### src/rtl/mkio_pkg.sv
// Shared definitions for the MKIO bus-controller block.
//   state_e    : controller FSM states
//   Err*       : result codes reported on the error output
//   Cmd*/Sts*  : command and status word field positions
//   wc_decode  : word-count field to word count (0 encodes 32)
//   build_cmd  : packs the command word fields
package mkio_pkg;

   typedef enum logic [2:0] {
      StIdle,
      StCmd,
      StWaitCmd,
      StData,
      StWaitData,
      StResp,
      StRxd,
      StFin
   } state_e;

   localparam logic [2:0] ErrOk     = 3'd0;
   localparam logic [2:0] ErrNoResp = 3'd1;
   localparam logic [2:0] ErrParity = 3'd2;
   localparam logic [2:0] ErrAddr   = 3'd3;
   localparam logic [2:0] ErrSync   = 3'd4;
   localparam logic [2:0] ErrShort  = 3'd5;
   localparam logic [2:0] ErrMsg    = 3'd6;

   localparam int unsigned CmdRtMsb     = 15;
   localparam int unsigned CmdRtLsb     = 11;
   localparam int unsigned CmdTrBit     = 10;
   localparam int unsigned CmdSaMsb     = 9;
   localparam int unsigned CmdSaLsb     = 5;
   localparam int unsigned CmdWcMsb     = 4;
   localparam int unsigned CmdWcLsb     = 0;
   localparam int unsigned StsMsgErrBit = 10;

   function automatic logic [5:0] wc_decode(input logic [4:0] wc);
      return (wc == 5'd0) ? 6'd32 : {1'b0, wc};
   endfunction

   function automatic logic [15:0] build_cmd(input logic [4:0] rt, input logic tr,
                                             input logic [4:0] sa, input logic [4:0] wc);
      logic [15:0] w;
      w = '0;
      w[CmdRtMsb:CmdRtLsb] = rt;
      w[CmdTrBit]          = tr;
      w[CmdSaMsb:CmdSaLsb] = sa;
      w[CmdWcMsb:CmdWcLsb] = wc;
      return w;
   endfunction

endpackage

### src/rtl/mkio_word_buffer.sv
// Word buffer with one write port and one registered read port.
//   clk_i   : clock
//   reset_i : synchronous active-high reset (clears the read register only)
//   we_i    : write strobe
//   waddr_i : write index
//   wdata_i : write data
//   raddr_i : read index
//   rdata_o : mem[raddr_i] one cycle after raddr_i
module mkio_word_buffer #(
   parameter int unsigned Depth = 32,
   parameter int unsigned Width = 16,
   parameter int unsigned AddrW = $clog2(Depth)
) (
   input  logic             clk_i,
   input  logic             reset_i,
   input  logic             we_i,
   input  logic [AddrW-1:0] waddr_i,
   input  logic [Width-1:0] wdata_i,
   input  logic [AddrW-1:0] raddr_i,
   output logic [Width-1:0] rdata_o
);

   logic [Width-1:0] mem_q [Depth];
   logic [Width-1:0] rdata_q;

   // Storage is intentionally not reset.
   always_ff @(posedge clk_i) begin
      if (we_i) begin
         mem_q[waddr_i] <= wdata_i;
      end
   end

   always_ff @(posedge clk_i) begin
      if (reset_i) begin
         rdata_q <= '0;
      end else begin
         rdata_q <= mem_q[raddr_i];
      end
   end

   assign rdata_o = rdata_q;

endmodule

### src/rtl/mkio_bc_control.sv
// MKIO bus-controller message sequencer.
// Sends a command word, then (BC->RT) the data words from the TX buffer, then waits for
// the RT status word; for RT->BC it then collects the returned data words into the RX
// buffer. Reports a result code and a one-cycle done pulse.
//   clk, reset            : fast clock, synchronous active-high reset
//   start, rt_addr, tr,
//   subaddr, word_count   : message request, latched when idle
//   wr_en/wr_addr/wr_data : host writes into the TX buffer (ignored while busy)
//   rd_addr/rd_data       : host reads from the RX buffer, one cycle latency
//   tx_ready/tx_data/
//   tx_cd/tx_busy         : handshake with the transmitter
//   rx_done/rx_data/
//   rx_cd/p_error         : received words from the receiver
//   busy/done/status/error: message state and result
module mkio_bc_control
   import mkio_pkg::*;
#(
   parameter int unsigned RESP_TIMEOUT = 448
) (
   input  logic        clk,
   input  logic        reset,
   input  logic        start,
   input  logic [4:0]  rt_addr,
   input  logic        tr,
   input  logic [4:0]  subaddr,
   input  logic [4:0]  word_count,
   input  logic        wr_en,
   input  logic [4:0]  wr_addr,
   input  logic [15:0] wr_data,
   input  logic [4:0]  rd_addr,
   output logic [15:0] rd_data,
   output logic        tx_ready,
   output logic [15:0] tx_data,
   output logic        tx_cd,
   input  logic        tx_busy,
   input  logic        rx_done,
   input  logic [15:0] rx_data,
   input  logic        rx_cd,
   input  logic        p_error,
   output logic        busy,
   output logic        done,
   output logic [15:0] status,
   output logic [2:0]  error
);

   localparam int unsigned TimerW = $clog2(RESP_TIMEOUT + 1);
   localparam logic [TimerW-1:0] TimerLast = TimerW'(RESP_TIMEOUT - 1);

   state_e            state_q;
   logic [4:0]        rt_q;
   logic              tr_q;
   logic [4:0]        sa_q;
   logic [4:0]        wc_q;
   logic [5:0]        n_words_q;
   logic [5:0]        idx_q;
   logic [TimerW-1:0] timer_q;
   logic              seen_busy_q;
   logic              tx_ready_q;
   logic [15:0]       tx_data_q;
   logic              tx_cd_q;
   logic              busy_q;
   logic              done_q;
   logic [15:0]       status_q;
   logic [2:0]        error_q;

   logic [15:0]       tx_buf_rdata;
   logic              tx_buf_we;
   logic              rx_buf_we;
   logic [2:0]        resp_err;
   logic [2:0]        rxd_err;

   assign tx_buf_we = wr_en & ~busy_q;

   // idx_q walks the TX buffer while sending and the RX buffer while receiving.
   mkio_word_buffer #(
      .Depth(32),
      .Width(16)
   ) u_tx_buf (
      .clk_i  (clk),
      .reset_i(reset),
      .we_i   (tx_buf_we),
      .waddr_i(wr_addr),
      .wdata_i(wr_data),
      .raddr_i(idx_q[4:0]),
      .rdata_o(tx_buf_rdata)
   );

   mkio_word_buffer #(
      .Depth(32),
      .Width(16)
   ) u_rx_buf (
      .clk_i  (clk),
      .reset_i(reset),
      .we_i   (rx_buf_we),
      .waddr_i(idx_q[4:0]),
      .wdata_i(rx_data),
      .raddr_i(rd_addr),
      .rdata_o(rd_data)
   );

   // Result of a word arriving in RESP / RXD; parity outranks sync outranks address.
   always_comb begin
      resp_err = ErrOk;
      if (p_error) begin
         resp_err = ErrParity;
      end else if (!rx_cd) begin
         resp_err = ErrSync;
      end else if (rx_data[CmdRtMsb:CmdRtLsb] != rt_q) begin
         resp_err = ErrAddr;
      end else if (tr_q && rx_data[StsMsgErrBit]) begin
         resp_err = ErrMsg;
      end
   end

   always_comb begin
      rxd_err = ErrOk;
      if (p_error) begin
         rxd_err = ErrParity;
      end else if (rx_cd) begin
         rxd_err = ErrSync;
      end
   end

   assign rx_buf_we = (state_q == StRxd) && rx_done && (rxd_err == ErrOk);

   always_ff @(posedge clk) begin
      if (reset) begin
         state_q     <= StIdle;
         rt_q        <= '0;
         tr_q        <= 1'b0;
         sa_q        <= '0;
         wc_q        <= '0;
         n_words_q   <= '0;
         idx_q       <= '0;
         timer_q     <= '0;
         seen_busy_q <= 1'b0;
         tx_ready_q  <= 1'b0;
         tx_data_q   <= '0;
         tx_cd_q     <= 1'b0;
         busy_q      <= 1'b0;
         done_q      <= 1'b0;
         status_q    <= '0;
         error_q     <= ErrOk;
      end else begin
         done_q <= 1'b0;
         unique case (state_q)
            StIdle: begin
               if (start) begin
                  rt_q      <= rt_addr;
                  tr_q      <= tr;
                  sa_q      <= subaddr;
                  wc_q      <= word_count;
                  n_words_q <= wc_decode(word_count);
                  idx_q     <= '0;
                  busy_q    <= 1'b1;
                  error_q   <= ErrOk;
                  state_q   <= StCmd;
               end
            end
            StCmd: begin
               tx_ready_q  <= 1'b1;
               tx_data_q   <= build_cmd(rt_q, tr_q, sa_q, wc_q);
               tx_cd_q     <= 1'b1;
               seen_busy_q <= 1'b0;
               state_q     <= StWaitCmd;
            end
            StWaitCmd: begin
               // Request stays up until the half-rate transmitter acknowledges it.
               if (!seen_busy_q) begin
                  if (tx_busy) begin
                     tx_ready_q  <= 1'b0;
                     seen_busy_q <= 1'b1;
                  end
               end else if (!tx_busy) begin
                  timer_q <= '0;
                  state_q <= tr_q ? StResp : StData;
               end
            end
            StData: begin
               tx_ready_q  <= 1'b1;
               tx_data_q   <= tx_buf_rdata;
               tx_cd_q     <= 1'b0;
               seen_busy_q <= 1'b0;
               state_q     <= StWaitData;
            end
            StWaitData: begin
               // Advancing idx on acknowledge gives the buffer read time to settle.
               if (!seen_busy_q) begin
                  if (tx_busy) begin
                     tx_ready_q  <= 1'b0;
                     seen_busy_q <= 1'b1;
                     idx_q       <= idx_q + 6'd1;
                  end
               end else if (!tx_busy) begin
                  if (idx_q == n_words_q) begin
                     timer_q <= '0;
                     state_q <= StResp;
                  end else begin
                     state_q <= StData;
                  end
               end
            end
            StResp: begin
               if (rx_done) begin
                  status_q <= rx_data;
                  if ((resp_err != ErrOk) || !tr_q) begin
                     error_q <= resp_err;
                     done_q  <= 1'b1;
                     state_q <= StFin;
                  end else begin
                     idx_q   <= '0;
                     timer_q <= '0;
                     state_q <= StRxd;
                  end
               end else if (timer_q == TimerLast) begin
                  error_q <= ErrNoResp;
                  done_q  <= 1'b1;
                  state_q <= StFin;
               end else begin
                  timer_q <= timer_q + 1'b1;
               end
            end
            StRxd: begin
               if (rx_done) begin
                  if (rxd_err != ErrOk) begin
                     error_q <= rxd_err;
                     done_q  <= 1'b1;
                     state_q <= StFin;
                  end else begin
                     timer_q <= '0;
                     idx_q   <= idx_q + 6'd1;
                     if ((idx_q + 6'd1) == n_words_q) begin
                        error_q <= ErrOk;
                        done_q  <= 1'b1;
                        state_q <= StFin;
                     end
                  end
               end else if (timer_q == TimerLast) begin
                  error_q <= ErrShort;
                  done_q  <= 1'b1;
                  state_q <= StFin;
               end else begin
                  timer_q <= timer_q + 1'b1;
               end
            end
            StFin: begin
               busy_q  <= 1'b0;
               state_q <= StIdle;
            end
            default: begin
               state_q <= StIdle;
            end
         endcase
      end
   end

   assign tx_ready = tx_ready_q;
   assign tx_data  = tx_data_q;
   assign tx_cd    = tx_cd_q;
   assign busy     = busy_q;
   assign done     = done_q;
   assign status   = status_q;
   assign error    = error_q;

endmodule

### config.mk
export PLATFORM = ihp-sg13g2
export DESIGN_NAME = mkio_bc_control
export DESIGN_NICKNAME = d
export VERILOG_FILES = /design/src/rtl/mkio_pkg.sv /design/src/rtl/mkio_word_buffer.sv /design/src/rtl/mkio_bc_control.sv
export SDC_FILE = /design/constraint.sdc
export NUM_CORES = 1
export LEC_CHECK = 0
export BUFFER_PORTS_ARGS = -buffer_cell sg13g2_buf_4
export CORE_MARGIN = 35
export CORE_UTILIZATION = 62
export DETAILED_ROUTE_END_ITERATION = 8
export PLACE_DENSITY = 0.85
export SYNTH_ARGS = -nofsm -noshare
export SYNTH_HDL_FRONTEND = slang
export SYNTH_HIERARCHICAL = 1
export SYNTH_SLANG_ARGS = --single-unit
### constraint.sdc
create_clock -name clk -period 2.1 [get_ports clk]
set_input_delay 0.105 -clock clk [delete_from_list [all_inputs] [get_ports clk]]
set_output_delay 0.105 -clock clk [all_outputs]
set_load 0.05 [all_outputs]
# [Word-level counts from Yosys, hierarchy flattened]
# Memory sizes are Yosys's and may differ from the RTL's. A register that Yosys moved wholly into a read port is not among the register bits.
# Cells that the tools add are included.
[totals] register_bits=80 output_inout_bits=55 in_bits=66 elab_cells=149 n_memories=2 ram_bits=1024
[op_classes] muxes=70 n_eq_ne=31 add_sub_neg=2 n_reduce_logical=26 n_bitwise=2
[memory_table] memory="u_rx_buf.mem_q" words=32 width=16 read_ports=1 rd_clocked_by_memory_dff=1 write_ports=1 line_no="mkio_word_buffer.sv:23" source="logic [Width-1:0] mem_q [Depth];"
[memory_table] memory="u_tx_buf.mem_q" words=32 width=16 read_ports=1 rd_clocked_by_memory_dff=1 write_ports=1 line_no="mkio_word_buffer.sv:23"
[ops] cell="2-to-1 mux 9 bit" count=10
[ops] cell="2-to-1 mux 3 bit" count=26
[ops] cell="2-to-1 mux 6 bit" count=8
[ops] cell="one-hot mux 9 bit (4 select lines)" count=1
[ops] cell="one-hot mux 16 bit (2 select lines)" count=1
[ops] cell="!= test 2 bit, second input constant" count=13
[ops] cell="one-hot mux 3 bit (8 select lines)" count=1
[ops] cell="one-hot mux 6 bit (4 select lines)" count=1
[ops] cell="2-to-1 mux 1 bit" count=16
[ops] cell="AND reduction 8 bit" count=2
[ops] cell="== test 3 bit, second input constant" count=4
[ops] cell="== test 6 bit" count=2
[ops] cell="!= test 3 bit, second input constant" count=4
[ops] cell="AND reduction 6 bit" count=2
[ops] cell="one-hot mux 1 bit (2 select lines)" count=5
[ops] cell="adder 9 x 1 -> 9 bit, second input constant" count=1
[ops] cell="== test 9 bit, second input constant" count=1
[ops] cell="one-hot mux 3 bit (3 select lines)" count=1
[ops] cell="nonzero test 3 bit" count=3
[ops] cell="nonzero test 4 bit" count=2
[ops] cell="adder 6 x 1 -> 6 bit, second input constant" count=1
[ops] cell="== test 3 x 2 -> 1 bit, second input constant" count=2
[ops] cell="logical NOT 3 bit" count=2
[ops] cell="AND reduction 2 bit" count=3
[ops] cell="14 further kinds" count=19

# [Longest topological paths before layout]
# Gate-level depths: netlist of the first run.
[depth] word_depth=10 ltp_mapped=10 mapped_depth_nobuf=6

# [Cells and area by module]
# The synthesis of the first run kept the hierarchy.
[by_module_without_submodules] module="mkio_word_buffer at u_rx_buf" area_each_um2=46210.4 cells_per_inst=1575 seq_area_each_um2=25866.1 n_inst=1
[by_module_without_submodules] module="mkio_word_buffer at u_tx_buf" area_each_um2=46092.5 cells_per_inst=1532 seq_area_each_um2=25866.1 n_inst=1
[by_module_without_submodules] module="mkio_bc_control" area_each_um2=7694.7 cells_per_inst=531 seq_area_each_um2=3674.2 n_inst=1

# [Worst setup path before layout of the first run]
# No wires, ideal clock.
[synth_timing] path_kind="flip-flop to flip-flop" start="register state_q[1]" end="memory u_rx_buf.mem_q[1][10]" setup_time_ns=0.122 path_slack_ns=0.598 stages_incl_launch_ff=11 arrival_ns=1.380 t_required_ns=1.978 path_buffers=4 cell_sequence="dfrbpq_1 -> buf_4 -> nand2b_1 -> nor3_1 -> nor2b_2 -> nand2_1 -> buf_4 -> nor2_1 -> buf_8 -> buf_16 -> mux2_1"
[synth_via] elab_chain_cells=5
[synth_lines] item="start, declared" line_no="mkio_bc_control.sv:49" source="state_e state_q;"
[synth_lines] item="start signal, assigned" line_no="mkio_bc_control.sv:128" source="state_q <= StIdle;"
[synth_lines] item="start signal, assigned" line_no="mkio_bc_control.sv:157" source="state_q <= StCmd;"
[synth_lines] item="start signal, assigned" line_no="mkio_bc_control.sv:165" source="state_q <= StWaitCmd;"
[synth_lines] item="== test 3 bit" line_no="mkio_bc_control.sv:124" source="assign rx_buf_we = (state_q == StRxd) && rx_done && (rxd_err == ErrOk);"
[synth_lines] item="logical AND 1 bit (2 in a row)" line_no="mkio_bc_control.sv:124"
[synth_lines] item="named net rx_buf_we" line_no="mkio_bc_control.sv:68" source="logic rx_buf_we;"
[synth_lines] item="2-to-1 mux 1 bit" line_no="mkio_word_buffer.sv:28" source="if (we_i) begin"
[synth_lines] item="2-to-1 mux 1 bit (implied by the code)" line_no="mkio_word_buffer.sv:29" source="mem_q[waddr_i] <= wdata_i;"
[synth_lines] item="end, declared" line_no="mkio_word_buffer.sv:23"
# The timed path passes the listed nets, and every way through them passes these cells.

# [Worst setup path after layout of the first run]
[layout_timing] start="register state_q[0]" end="memory u_rx_buf.mem_q[4][4]"
# The elaborated chain is that of the path after synthesis.

==> results of run 1 <==
[worst reg2reg max path, stage delays in order (launching register included)]
cell      delay [ps]
dfrbpq_1         190
nand2b_1         160
nor3_1           210
buf_1            230
nor2b_2          190
nand2b_2         200
nor2_1           250
buf_2            240
mux2_1           230
[cells in the mapped netlist (11+ instances only)]
cell type	number
nor3_1	37
mux4_1	270
nor2b_1	28
nand2b_1	42
dfrbpq_1	1131
buf_16	73
nand3_1	19
a221oi_1	22
inv_1	18
nor2_2	24
nand2_1	143
a22oi_1	32
xnor2_1	11
buf_1	157
a21oi_1	101
or4_1	11
nor2_1	110
buf_4	37
buf_8	112
mux2_1	1058
o21ai_1	60
and2_1	15
buf_2	32
[flip-flops by register name, summed over array words and instances (netlist names), 5 cells and up]
name              flops
u_tx_buf/rdata_o     16
idx_q                 6
timer_q               9
sa_q                  5
u_rx_buf/mem_q      512
rt_q                  5
u_rx_buf/rdata_o     16
status               16
wc_q                  5
tx_data              16
u_tx_buf/mem_q      512
[where the power goes]
group / internal, mW / total (mW) / switching, mW
combinational: 2.28 / 4.27 / 1.99
clock: 14.3 / 21.0 / 6.71
sequential: 32.3 / 33.2 / 0.864
[kinds of logic after synthesis]
logic type      count (synthesis)  share of synthesized area
xor+xnor                       13                    0.00189
simple gates                  500                     0.0447
buf+inv                       431                     0.0804
flops                        1131                      0.554
mux                          1335                      0.296
other cells                     3                   0.000218
compound gates                225                     0.0225
[routing by layer]
layer   global-route usage  wire length, um  part of all wire
Metal5                   0               32           0.00017
Metal4             0.00710             7760             0.042
Metal3               0.149            72300              0.39
Metal2               0.273           103000              0.56
[worst min path at each step]
stage / from / to / slack [ps] / depth (start not counted)
6_report: wr_addr[3] / u_tx_buf/mem_q[1][9]$_DFFE_PP_ / 70 / 3
5_1_grt: wr_addr[3] / u_tx_buf/mem_q[1][10]$_DFFE_PP_ / 20 / 3
4_1_cts: wr_addr[3] / u_tx_buf/mem_q[1][9]$_DFFE_PP_ / 2 / 3
3_5_place_dp: subaddr[0] / sa_q[0]$_SDFFE_PP0P_ / 280 / 3
3_3_place_gp: tr / tr_q$_SDFFE_PP0P_ / 280 / 3
2_1_floorplan: rt_addr[0] / rt_q[0]$_SDFFE_PP0P_ / 210 / 2
[final cells by class]
type / count / area share
tie: 1131 / 0.0707
clock buffer: 206 / 0.0804
inverter: 20 / 0.00100
multi-input combinational: 2073 / 0.315
timing repair buffer: 665 / 0.0563
sequential: 1131 / 0.477
antenna: 1 / 0.0000469
[timing repair]
item / CTS / global route
endpoints found under the hold margin: 197 / 0
gates resized for setup: 0 / 6
endpoints found under the setup margin: 0 / 123
hold buffers: 56 / 0
[per-stage QoR]
stage               power (mW)  hold WS [ps]  area (um2)  std cells  setup TNS (ps)
floorplan                 36.3           211      108000       4766               0
global placement          37.2           278      106000       4963               0
detailed placement        37.4           281      106000       4964               0
CTS                       58.3          1.90      116000       5226               0
global route              59.7          20.2      116000       5226           -21.9
finish                    58.4          68.6      116000       5227               0
==> qor.yml, run 1 <==
globalplace.congestion: 0.465
die_h_um: 472
max_freq_ghz: 0.493
crit_end: "u_rx_buf/mem_q[4][4]$_DFFE_PP_"
outcome: "finished with violations"
antenna_found_initial: 1
post-place-ws_ps: 48.5
multiInputGateArea_um2: 36500
hold_path.class: "input pin to flip-flop"
grt.total_usage: 0.104
cts_htree_levels: 5
crit_path_max_incr_delay_ps: 250
seq_area_um2: 55400
num-nets-final: 5279
drv_fanout: 1
overflow: 0
ys_warn_count: 5
violations: "max-fanout violations"
final_util: 0.729
dieArea_um2: 222000
grt_pass1_vias: 34600
yosysSeqAreaShare: 0.554
cp_cell_sequence: "nand2b_1, nor3_1, buf_1, nor2b_2, nand2b_2, nor2_1, buf_2, mux2_1"
viasPerCell: 6.25
core_area_um2: 159000
path_max_fanout: 8
postCtsSetupBuffers: 0
clk_latency_ps: 410
yosysTopAreaCell: "dfrbpq_1"
layout-drive-gt1-share: 0.0951
fillerInstances: 5777
start_kind: "flip-flop"
r2r_slack_ps: 70
ys.flop_type: "dfrbpq_1"
final_max_slew_viol_count: 0
rows: 105
start_util: 0.628
required_ps: 2380
post-dp-hpwl_mm: 134
area_delta_synth_final_pct: 16.2
drt_iter0_markers: 2100
startpoint: "state_q[0]$_SDFFE_PP0P_"
synth_area_leaders: "dfrbpq_1 (55%), mux2_1 (19%), mux4_1 (10%)"
relSlewSlack: 0.758
peakVddDrop_mv: 7.52
period_share: 0.965
grt_pass1_wl_mm: 273
max_slew.worst_pin.slew_ps: 607
reg2reg_from: "state_q[0]$_SDFFE_PP0P_"
setup_violations: 0
power_density_nw_per_um2: 503
finalHoldViolCount: 0
cp_num_buf_inv: 2
clk_pin_slew_ps: 30
synth.distinct_cells: 42
yosys_register_bits: 1131
io_buffers: 120
skew_ps: 14.5
arrival_ps: 2310
dr_total_vias: 32700
clk_path_buf_depth: 4
die_w_um: 472
finalCriticalPeriod_ps: 2030
grt_max_degree: 17
critical-path-top-delay-family: "simple AND/OR/NAND/NOR gates"
synthCells: 3638
slowest_stage: "nor2_1"
fin_ws_ps: 73.0
synth_top_area_share: 0.554
reg2reg_depth: 8
path_class: "flip-flop to flip-flop"
ant_nets: 0
cts_made_buffers: 191
route.detailed.drc: 0
rsz0062_at_grt: "true"
ioPinCount: 121
first_pass_iters: 5
cts.sinks: 1131
timing.rr.end: "u_rx_buf/mem_q[4][4]$_DFFE_PP_"
crit_cells: 8
cp-end-kind: "flip-flop"
layout_common_cells: "dfrbpq_1 (1131), tiehi (1131), mux2_1 (1058), buf_1 (388), mux4_1 (270)"
wl_per_cell_um: 35.1
n_tap_cell: 0
netlist_area_um2: 100000
avgSynthCellArea_um2: 27.5
drv_cap: 0
cts_root_buf: "buf_16"
power.static_leakage_nw: 3660
drt_wl_total_mm: 183
cts_tree: "built"
(Power assumes the default switching activity.)
==> run 2: changes to the inputs <==
Settings changed: CORE_UTILIZATION 62 to 28, PLACE_DENSITY 0.85 to 0.45.
==> run 2 against run 1 <==
Against the previous run:
- the flow still finishes with violations (max-fanout violations)
- sequential share of layout area shrank 0.31 points
- hold slack better by 54 ps
- core utilization decreased by 40 points
- fmax increased by 3.3%
- clock power rose by 2%
- critical path type unchanged
- final area increased by 0.65%
- routed wire length is 16% higher
==> qor.yml, run 2 (synthesis results as in run 1) <==
fin_ws_ps: 138
startpoint: "idx_q[2]$_SDFFE_PP0P_"
num-nets-final: 5319
fin_setup_tns_ps: 0
cts.sinks: 1131
layout-drive-gt1-share: 0.103
fin_cells: 5266
cp-end-kind: "flip-flop"
hold_path.class: "input pin to flip-flop"
path_max_fanout: 7
dieArea_um2: 446000
required_ps: 2400
start_util: 0.282
power.static_leakage_nw: 15600
ioPinCount: 121
n_tap_cell: 0
grt.total_usage: 0.0609
grt_pass1_wl_mm: 302
die_w_um: 668
finalCriticalPeriod_ps: 1960
violations: "max-fanout violations"
post-dp-hpwl_mm: 163
reg2reg_depth: 8
layout_common_cells: "dfrbpq_1 (1131), tiehi (1131), mux2_1 (1058), buf_1 (370), mux4_1 (270)"
grt_pass1_vias: 34800
period_share: 0.934
route.detailed.drc: 0
start_kind: "flip-flop"
rows: 157
max_freq_ghz: 0.510
antennaDiodeCount: 0
wl_per_cell_um: 40.5
hold_start: "wr_addr[1]"
crit_top_cell: "a221oi_1"
drv_fanout: 1
slowest_stage: "dlygate4sd3_1"
hold_depth: 4
clk_pin_slew_ps: 20
place_inst: 4994
path_class: "flip-flop to flip-flop"
skew_ps: 21.1
dr_total_vias: 31200
clk_latency_ps: 440
grt_max_degree: 17
first_pass_iters: 4
ant_nets: 0
post-place-ws_ps: 178
cts_tree: "built"
wl_metal3_mm: 97.2
overflow: 0
reg_top3: "u_rx_buf/mem_q (512), u_tx_buf/mem_q (512)"
area_delta_synth_final_pct: 16.9
drv_cap: 0
outcome: "finished with violations"
cts_htree_levels: 5
finalHoldViolCount: 0
max_slew.worst_pin.slew_ps: 564
setup_violations: 0
drt_iter0_markers: 1250
dr_wl_metal4_mm: 1.62
wl_metal2_mm: 115
power_density_nw_per_um2: 504
cts_root_buf: "buf_16"
clk_path_buf_depth: 4
cp_cell_sequence: "buf_1, and4_1, xnor2_1, a221oi_1, or3_2, a21oi_1, dlygate4sd3_1, a221oi_1"
peakVddDrop_mv: 8.70
final_max_slew_viol_count: 0
die_h_um: 668
drt_wl_total_mm: 214
cts_made_buffers: 191
relSlewSlack: 0.775
viasPerCell: 5.92
power_mw: 58.9
antenna_found_initial: 4
globalplace.congestion: 0.469
rsz0062_at_grt: "false"
io_buffers: 120
crit_path_max_incr_delay_ps: 400
arrival_ps: 2260
reg2reg_from: "idx_q[2]$_SDFFE_PP0P_"
core_area_um2: 354000
[run 2: changes by cell type in the layout (fill, tap and decap cells not counted), moves of 2 or more]
cell           previous run  this run
buf_8                     6        21
dlygate4sd3_1            56        66
buf_1                   388       370
buf_4                   132       146
nor2_2                   26        24
buf_2                    83       102
nor2_1                  108       110
[run 2: stage by stage]
step                      utilization  instance area (um2)  hold WS (ps)
final                           0.330               117000           123
after global routing            0.330               117000          25.3
after CTS                       0.330               117000          11.7
after detailed placement        0.301               106000           286
after global placement          0.301               106000           284
after floorplan                     -               108000           211
[run 2: metal layers]
| metal | share of wire | track usage | vias up |
|---|---|---|---|
| Metal5 | 0 | 0 | - |
| Metal4 | 0.0076 | 0 | 0 |
| Metal2 | 0.54 | 0.145 | 14500 |
| Metal1 | - | - | 16500 |
| Metal3 | 0.46 | 0.102 | 230 |
[run 2: report_power, final]
group          switching, mW  total [mW]  internal (mW)
sequential             0.827        33.1           32.3
combinational           2.02        4.35           2.32
clock                   7.18        21.5           14.3
total                   10.0        58.9           48.9
[run 2: worst max-delay path: cells and delay by family, from the launching register on]
kind                   cells  cell delay, ps
flip-flops                 1             280
XOR/XNOR                   1              90
AND/OR/NAND/NOR            2             460
buffers and inverters      2             600
AO/OA/AOI/OAI              3             380
[run 2: path summary, 6_finish.rpt]
kind	endpoint	slack, ps
hold / removal	u_tx_buf/mem_q[14][0]$_DFFE_PP_	120
setup reg to reg	error[0]$_SDFFE_PP0P_	140
hold reg to reg	sa_q[3]$_SDFFE_PP0P_	300
setup / recovery	error[0]$_SDFFE_PP0P_	140
[run 2: final cells by class]
class                   instances  area [um2]
fillers                     22000      237000
multi-input cells            2073       36500
inverters                      20         116
flip-flops and latches       1131       55400
tie cells                    1131        8210
clock buffers                 206        9340
repair buffers                705        7300
[run 2: what timing repair did]
item,CTS,global route
setup endpoints to repair,0,1
setup buffers,0,0
hold buffers,66,0
hold endpoints to repair,433,0
resized for setup,0,1
==> run 3: changes to the inputs <==
Settings changed: CORE_UTILIZATION 28 to 25, CTS_BUF_LIST set to sg13g2_buf_16, PLACE_DENSITY 0.45 to 0.41.
==> run 3 against run 2 <==
Against the previous run:
- sequential share of layout area hardly changed
- die area is 11% higher
- fmax is 5.3% higher
- setup slack better by 98 ps
- register-to-register slack better by 98 ps
- final area hardly changed
- hold slack better by 4.6 ps
- clock skew is 6.1 ps lower
- largest cell class unchanged
- global-route usage is 0.46 points lower
- combinational power is 1% higher
- the run still ends with max-fanout violations unresolved
==> qor.yml, run 3 (synthesis results as in run 1) <==
outcome: "finished with violations"
violations: "max-fanout violations"
clk_pin_slew_ps: 30
core_area_um2: 397000
area_delta_synth_final_pct: 16.8
num-nets-final: 5321
layout_common_cells: "dfrbpq_1 (1131), tiehi (1131), mux2_1 (1058), buf_1 (368), mux4_1 (270)"
metal3_usage: 0.0953
drv_fanout: 1
ioPinCount: 121
layout-drive-gt1-share: 0.106
wl_metal2_mm: 117
final_max_slew_viol_count: 0
cts_root_buf: "buf_16"
hold_path.class: "input pin to flip-flop"
rsz0062_at_grt: "false"
grt.total_usage: 0.0563
grt.busiest_layer: "Metal2"
reg_top3: "u_rx_buf/mem_q (512), u_tx_buf/mem_q (512)"
hold_ws_ps: 127
relSlewSlack: 0.814
wl_per_cell_um: 41.5
dieArea_um2: 493000
cts.sinks: 1131
grt_max_degree: 17
cts_htree_levels: 5
clk_latency_ps: 440
required_ps: 2390
use_metal4: 0.000140
max_freq_ghz: 0.537
clk_path_buf_depth: 4
fillerInstances: 25400
seqPwrFrac: 0.561
fin_cells: 5270
grt_pass1_vias: 34800
drt_wl_total_mm: 219
power.static_leakage_nw: 18200
die_w_um: 702
arrival_ps: 2150
start_kind: "flip-flop"
grt_pass1_wl_mm: 308
antennaDiodeCount: 0
wl_metal3_mm: 100
cp-end-kind: "flip-flop"
globalplace.congestion: 0.461
cts_tree: "built"
cts_made_buffers: 191
drv_cap: 0
power_mw: 58.9
route.detailed.drc: 0
viasPerCell: 5.85
io_buffers: 120
dr_total_vias: 30800
rows: 166
path_max_fanout: 8
p_sw_mw: 10.1
period_share: 0.887
finalHoldViolCount: 0
max_slew.worst_pin.slew_ps: 466
clkPwrFrac: 0.364
first_pass_iters: 4
die_h_um: 702
start_util: 0.252
peakVddDrop_mv: 12.5
skew_ps: 15.0
fin_setup_tns_ps: 0
post-dp-hpwl_mm: 166
netSwitchingFraction: 0.171
dr_wl_metal4_mm: 1.29
r2r_slack_ps: 240
p_comb_frac: 0.075
power_density_nw_per_um2: 504
metal2_usage: 0.133
antenna_found_initial: 8
n_tap_cell: 0
setup_violations: 0
place_inst: 5003
power.internal_mw: 48.8
drt_iter0_markers: 1045
overflow: 0
path_class: "flip-flop to flip-flop"
ant_nets: 0
finalCriticalPeriod_ps: 1860
run 3: stage by stage:
stage | area [um2] | setup slack [ps] | utilization
2_1_floorplan | 108000 | 598 | -
3_3_place_gp | 107000 | 55.9 | 0.269
3_5_place_dp | 107000 | 61.9 | 0.269
4_1_cts | 117000 | 41.1 | 0.294
5_1_grt | 117000 | 56.1 | 0.295
6_report | 117000 | 237 | 0.295
run 3: final timing paths:
| path | end | from | cells past startpoint |
|---|---|---|---|
| hold / removal | u_tx_buf/mem_q[1][14]$_DFFE_PP_ | wr_addr[3] | 4 |
| setup reg to reg | timer_q[3]$_SDFFE_PP0P_ | idx_q[0]$_SDFFE_PP0P_ | 7 |
| hold reg to reg | sa_q[3]$_SDFFE_PP0P_ | sa_q[3]$_SDFFE_PP0P_ | 2 |
| setup / recovery | timer_q[3]$_SDFFE_PP0P_ | idx_q[0]$_SDFFE_PP0P_ | 7 |
run 3: cell type report:
cell class                 count  area [um2]  share of cell area
inverter                      20         116            0.000994
sequential                  1131       55400               0.474
timing repair buffer         707        7230              0.0619
tie                         1131        8210              0.0703
multi-input combinational   2073       36500               0.313
clock buffer                 205        9300              0.0796
clock inverter                 3        20.0            0.000171
run 3: per-layer routing:
metal   share of wire  vias to the layer above
Metal5       0.000091                        -
Metal4         0.0059                        4
Metal3           0.46                      140
Metal2           0.54                    14200
Metal1              -                    16500
run 3: power by group through the flow:
stage	Combinational, mW	Sequential, mW	Clock (mW)
2_1_floorplan	3.20	33.1	0
3_3_place_gp	4.38	33.3	0
4_1_cts	4.49	33.1	21.7
6_report	4.40	33.1	21.4
5_1_grt	4.90	33.2	22.6
3_5_place_dp	4.38	33.3	0
run 3: what timing repair did:
action / in CTS / in global routing
gates resized for setup: 0 / 2
setup buffers: 0 / 0
endpoints found under the setup margin: 0 / 108
hold buffers: 59 / 0
hold endpoints to repair: 453 / 0
run 3: worst max-delay path, cell delays in order (launching register included):
cell	delay, ps
dfrbpq_1	390
buf_8	180
xnor2_1	100
nand4_1	230
o21ai_1	190
nand3_1	360
nor2_1	160
a221oi_1	110
